$ cat src/rtl/store_watch_pkg.sv
// Shared types and default constants for the store-watch FIFO block.
package store_watch_pkg;

    localparam int          N_DEF          = 32;
    localparam logic [31:0] MMIO_BASE_DEF  = 32'h0000_0040;
    localparam logic [31:0] MMIO_SIZE_DEF  = 32'h0000_0040;
    localparam logic [31:0] HALT_ADDR_DEF  = 32'd84;
    localparam logic [31:0] HALT_VALUE_DEF = 32'h0000_0096;

    typedef enum logic [0:0] {
        RUN    = 1'b0,
        HALTED = 1'b1
    } state_t;

    typedef struct packed {
        logic [N_DEF-1:0] addr;
        logic [N_DEF-1:0] data;
    } entry_t;

endpackage

$ cat src/rtl/store_watch_fifo_sync_fifo.sv
// First-word-fall-through FIFO with a registered head; accepts push+pop together when full.
module sync_fifo #(
    parameter int WIDTH = 64,
    parameter int DEPTH = 4,
    localparam int AW = $clog2(DEPTH),
    localparam int CW = AW + 1
) (
    input  logic             clk,
    input  logic             reset,
    input  logic             push,
    input  logic             pop,
    input  logic [WIDTH-1:0] wrData,
    output logic [WIDTH-1:0] rdData,
    output logic             valid,
    output logic             full,
    output logic [CW-1:0]    count
);

    logic [WIDTH-1:0] mem_r [DEPTH];
    logic [AW-1:0]    wrPtr_r;
    logic [AW-1:0]    rdPtr_r;
    logic [AW-1:0]    rdPtrNext_s;
    logic [CW-1:0]    countNext_s;
    logic [CW-1:0]    remain_s;
    logic [WIDTH-1:0] headNext_s;
    logic             doPop_s;
    logic             doPush_s;
    logic             full_s;

    // Next-state computation for pointers, occupancy and the head register
    always_comb begin
        full_s      = (count == CW'(DEPTH));
        doPop_s     = pop && (count != '0);
        doPush_s    = push && (!full_s || doPop_s);
        rdPtrNext_s = doPop_s ? (rdPtr_r + AW'(1)) : rdPtr_r;
        remain_s    = count - CW'(doPop_s);
        countNext_s = remain_s + CW'(doPush_s);
        // An entry pushed into an otherwise empty queue bypasses the array into the head
        if (countNext_s == '0) begin
            headNext_s = rdData;
        end else if (remain_s == '0) begin
            headNext_s = wrData;
        end else begin
            headNext_s = mem_r[rdPtrNext_s];
        end
    end

    // Storage array; contents are only meaningful between the pointers
    always_ff @(posedge clk) begin
        if (doPush_s) begin
            mem_r[wrPtr_r] <= wrData;
        end
    end

    // Pointer, occupancy and registered head/valid update
    always_ff @(posedge clk) begin
        if (reset) begin
            wrPtr_r <= '0;
            rdPtr_r <= '0;
            count   <= '0;
            valid   <= 1'b0;
            rdData  <= '0;
        end else begin
            if (doPush_s) begin
                wrPtr_r <= wrPtr_r + AW'(1);
            end
            rdPtr_r <= rdPtrNext_s;
            count   <= countNext_s;
            valid   <= (countNext_s != '0);
            rdData  <= headNext_s;
        end
    end

    assign full = full_s;

endmodule

$ cat src/rtl/store_watch_fifo.sv
// Snoops CPU stores, buffers those hitting the MMIO window and flags the halt store.
module store_watch_fifo
    import store_watch_pkg::*;
#(
    parameter int           n          = N_DEF,
    parameter int           DEPTH      = 4,
    parameter logic [n-1:0] MMIO_BASE  = n'(MMIO_BASE_DEF),
    parameter logic [n-1:0] MMIO_SIZE  = n'(MMIO_SIZE_DEF),
    parameter logic [n-1:0] HALT_ADDR  = n'(HALT_ADDR_DEF),
    parameter logic [n-1:0] HALT_VALUE = n'(HALT_VALUE_DEF)
) (
    input  logic                     clk,
    input  logic                     reset,
    input  logic                     memWrite,
    input  logic [n-1:0]             dataAddr,
    input  logic [n-1:0]             writeData,
    output logic                     out_valid,
    input  logic                     out_ready,
    output logic [n-1:0]             out_addr,
    output logic [n-1:0]             out_data,
    output logic [$clog2(DEPTH):0]   count,
    output logic                     overflow,
    output logic                     misaligned,
    output logic                     done,
    output logic                     idle,
    output logic [15:0]              store_cnt
);

    state_t       state_r;
    logic [n:0]   addrExt_s;
    logic [n:0]   winEnd_s;
    logic         hit_s;
    logic         aligned_s;
    logic         run_s;
    logic         pushReq_s;
    logic         haltHit_s;
    logic         drop_s;
    logic         full_s;
    logic [2*n-1:0] head_s;

    // Window decode in n+1 bits so a window ending exactly at 2^n still works
    always_comb begin
        addrExt_s = {1'b0, dataAddr};
        winEnd_s  = {1'b0, MMIO_BASE} + {1'b0, MMIO_SIZE};
        hit_s     = memWrite && (addrExt_s >= {1'b0, MMIO_BASE}) && (addrExt_s < winEnd_s);
        aligned_s = (dataAddr[1:0] == 2'b00);
        run_s     = (state_r == RUN);
        pushReq_s = run_s && hit_s && aligned_s;
        haltHit_s = run_s && memWrite && (dataAddr == HALT_ADDR) && (writeData == HALT_VALUE);
        drop_s    = pushReq_s && full_s && !out_ready;
    end

    sync_fifo #(
        .WIDTH (2*n),
        .DEPTH (DEPTH)
    ) u_fifo (
        .clk    (clk),
        .reset  (reset),
        .push   (pushReq_s),
        .pop    (out_ready),
        .wrData ({dataAddr, writeData}),
        .rdData (head_s),
        .valid  (out_valid),
        .full   (full_s),
        .count  (count)
    );

    assign out_addr = head_s[2*n-1:n];
    assign out_data = head_s[n-1:0];
    assign idle     = done && (count == '0);

    // RUN/HALTED state machine; HALTED is left only through reset
    always_ff @(posedge clk) begin
        if (reset) begin
            state_r <= RUN;
            done    <= 1'b0;
        end else begin
            case (state_r)
                RUN: begin
                    if (haltHit_s) begin
                        state_r <= HALTED;
                        done    <= 1'b1;
                    end
                end
                HALTED: begin
                    state_r <= HALTED;
                    done    <= 1'b1;
                end
                default: begin
                    state_r <= RUN;
                    done    <= 1'b0;
                end
            endcase
        end
    end

    // Sticky error flags and the saturating store counter
    always_ff @(posedge clk) begin
        if (reset) begin
            overflow   <= 1'b0;
            misaligned <= 1'b0;
            store_cnt  <= 16'h0000;
        end else begin
            if (drop_s) begin
                overflow <= 1'b1;
            end
            if (run_s && hit_s && !aligned_s) begin
                misaligned <= 1'b1;
            end
            if (memWrite && (store_cnt != 16'hFFFF)) begin
                store_cnt <= store_cnt + 16'd1;
            end
        end
    end

endmodule

$ cat config.mk
export PLATFORM = asap7
export DESIGN_NAME = store_watch_fifo
export DESIGN_NICKNAME = d
export VERILOG_FILES = /design/src/rtl/store_watch_pkg.sv /design/src/rtl/store_watch_fifo_sync_fifo.sv /design/src/rtl/store_watch_fifo.sv
export SDC_FILE = /design/constraint.sdc
export NUM_CORES = 1
export LEC_CHECK = 0
export ABC_AREA = 0
export BUFFER_PORTS_ARGS = -buffer_cell BUFx2_ASAP7_75t_R
export CAP_MARGIN = 20
export CORE_AREA = 2 2 15.5 29.1
export CORNER = TC
export CTS_BUF_LIST = BUFx16f_ASAP7_75t_R
export CTS_CLUSTER_SIZE = 30
export DETAILED_ROUTE_END_ITERATION = 8
export DIE_AREA = 0 0 17.5 31.1
export PLACE_DENSITY = 0.87
export SLEW_MARGIN = 15
export SYNTH_ARGS = -nofsm -noshare
export SYNTH_HDL_FRONTEND = slang
export SYNTH_SLANG_ARGS = --single-unit
$ cat constraint.sdc
# times in ps, capacitances in fF
create_clock -name clk -period 800 [get_ports clk]
set_input_delay 40 -clock clk [delete_from_list [all_inputs] [get_ports clk]]
set_output_delay 40 -clock clk [all_outputs]
set_load 5 [all_outputs]
==> run metrics <==
status finished, final reports clean; top-area cell type share of the netlist area 0.435; Synth warnings 1; largest net degree at the start of global routing 131; post-CTS setup buffers 0; Setup Skew between 7 and 8 ps; Worst path slowest cell BUFx3; die area ~540 um2; Residual DRC 0; Net Count, Synth 1720; post-synthesis sequential area ratio 0.435; final slew viol count 0; #FFs+latches synth 348; VDD IR-drop max 1.85 mV; Primary FF master, synth DFFHQNx1; via total after detailed routing around 15000; Nets 1803; Hold WC Path Type input port to flop; Tightest Pin Transition 265 ps; unrepaired setup endpoints after global routing no; worst path cell trace AND3x1, OAI21x1, BUFx6f, NAND2x1, BUFx3, AO211x2, OA211x2, OAI22x1; Pwr Density 3490 nW/um2; WL final 4.82 mm; die width about 18 um; crit share post-route 0.652; WL per Instance 2.48 um; number of gates resized after cts 0; CP max FO 130; Clk pin slew, worst setup/hold paths 23 ps; startpoint types flop; height of the die 31.1 um; # setup viols final 0; Skew-Pair Late Insertion Delay 73 ps; Fill cells 1768; fmax 1.92 GHz; hpwl dp 3.04 mm; Final min period 522 ps; total core area 359 um2; synth-to-layout area growth 6.98%; DR iter-0 viols 390; port bufs approximately 160; Adder-Cell Fraction of Synth Area 0; WS Path Type flop to flop; clock buffer depth 3; Worst R2R Setup Slack 278 ps; row count 99; Leak approximately 250 nW; post-synthesis xor/xnor area fraction 0.00688; Final GP Congestion 0.558; Pwr Total 870 uW; Simple-Gate Fraction of Synth Area 0.236; Starting Density 0.649; Setup crit end kind flop; Synth area leaders DFFHQNx1, OA21x2, NAND2x1, NOR2x1, AND3x1; Avg Inst Size Synth 0.141 um2; vias in the first global route 14300; ANT cells 0; crit path DAT a little under 600 ps; vias per cell 7.82; Max transition margin 0.172; fraction of registers with async set/reset 0; complex-gate fraction of the synthesized area 0.249; max incr delay on CP between 90 and 100 ps; M4 Wirelength around 540 um; largest area contributor in the netlist DFFHQNx1; Ports 156; Antenna Nets Post-Route 0; WL M2 roughly 1.7 mm; Mapped Cells 1652; WP data required approximately 860 ps; first-pass GRT wire length 7.53 mm; Tot GR Track Use 0.104; GRT Residual Overflow 0; TNS Setup 0 ps; Root Buffer BUFx16f; share of layout cells above drive strength 1 0.340; # Max-Cap Violations 0; M3 wire len 2.46 mm; H-Tree Depth 1; TritonCTS clock tree built; Netlist cell types 30; drt pass-1 iters 4; final hold vios 0; TritonCTS buffer count 17; Post-Syn Area 233 um2; largest family of logic cells by synthesized area compound AO/OA/AOI/OAI gates; clk sinks 348
==> worst paths after layout <==
kind,from,endpoint,cells after the start
setup / recovery,u_fifo.count[2],u_fifo.rdData[21],8
hold / removal,writeData[16],u_fifo.mem_r[3][16],2
setup reg to reg,u_fifo.count[2],u_fifo.rdData[21],8
hold reg to reg,u_fifo.mem_r[1][38],u_fifo.mem_r[1][38],1
==> layout by cell type (no fill, tap or decap), drive strengths merged, types with 46 or more instances in the layout <==
master	Yosys	routed
NOR2	146	146
OA21	153	153
AO21	47	47
OA211	65	65
AND3	141	141
NAND2	155	155
BUF	148	229
OR2	46	46
AOI211	56	56
DFFHQN	348	348
OR3	48	48
INV	107	120
OR4	49	49
==> synth_stat cells, types with 18 or more instances <==
cell type,count
DFFHQNx1,348
NAND2x1,155
OA21x2,153
NOR2x1,146
AND3x1,141
INVx1,107
BUFx2,98
OA211x2,65
AOI211x1,56
OR4x1,49
OR3x1,48
AO21x1,47
OR2x2,46
AO211x2,37
OAI22x1,37
AO31x2,27
BUFx3,26
BUFx4f,18
==> logic make-up (layout without fill, tap and decap cells) <==
logic type      after synthesis  in the layout
compound gates              426            426
simple gates                613            613
flops                       348            348
buf+inv                     255            349
xor+xnor                     10             10
==> sequential cells by signal, indices dropped and copies added, names as in the netlist, 2 cells and up <==
name and flops:
store_cnt 16, u_fifo.rdPtr_r 2, u_fifo.mem_r 256, u_fifo.count 3, u_fifo.wrPtr_r 2, u_fifo.rdData 64
==> stage by stage <==
stage / instances / cell area, um2 / setup WS (ps) / util / hold WS, ps
finish: 1944 / 249 / 278 / 0.694 / 1.63
global route: 1944 / 249 / 282 / 0.694 / 1.80
CTS: 1942 / 249 / 323 / 0.692 / 0.727
detailed placement: 1878 / 240 / 312 / 0.667 / 50.6
global placement: 1878 / 240 / 317 / 0.667 / 49.9
floorplan: 1652 / 233 / 456 / - / 48.7
==> metal layers <==
layer / vias to the layer above / share of wire / track usage
M1: 5848 / - / -
M2: 8328 / 0.35 / 0.228
M3: 933 / 0.51 / 0.225
M4: 93 / 0.11 / 0.0285
M5: 2 / 0.024 / 0.0193
M6: 0 / 0 / 0
M7: - / 0 / 0
==> critical path: cells and delay by family (launching register included) <==
kind | cells | cell delay, ps
buffers and inverters | 2 | 146
AOI/OAI and AO/OA | 4 | 118
and+or+nand+nor | 2 | 86
DFF | 1 | 71
==> repair_timing <==
| action | in CTS | in global routing |
|---|---|---|
| endpoints found under the hold margin | 130 | 0 |
| hold buffers | 34 | 0 |
| endpoints found under the setup margin | 0 | 0 |
==> where the power goes <==
| group | total (mW) | switching [mW] | leakage, nW | internal (mW) |
|---|---|---|---|---|
| registers | 0.513 | 0.000332 | 74.2 | 0.513 |
| logic | 0.0245 | 0.0144 | 162 | 0.00991 |
| clock network | 0.333 | 0.178 | 9.82 | 0.154 |
| total | 0.870 | 0.193 | 246 | 0.677 |
==> cell type report <==
| type | instances | area [um2] | area share |
|---|---|---|---|
| Multi-Input combinational cell | 1049 | 115 | 0.459 |
| Sequential cell | 348 | 101 | 0.407 |
| Timing Repair Buffer | 212 | 16.5 | 0.0663 |
| Tap cell | 198 | 5.77 | 0.0231 |
| Clock buffer | 17 | 5.45 | 0.0219 |
| Inverter | 107 | 4.68 | 0.0188 |
| Clock inverter | 13 | 1.02 | 0.00409 |
Power figures use the tool's default switching activity.
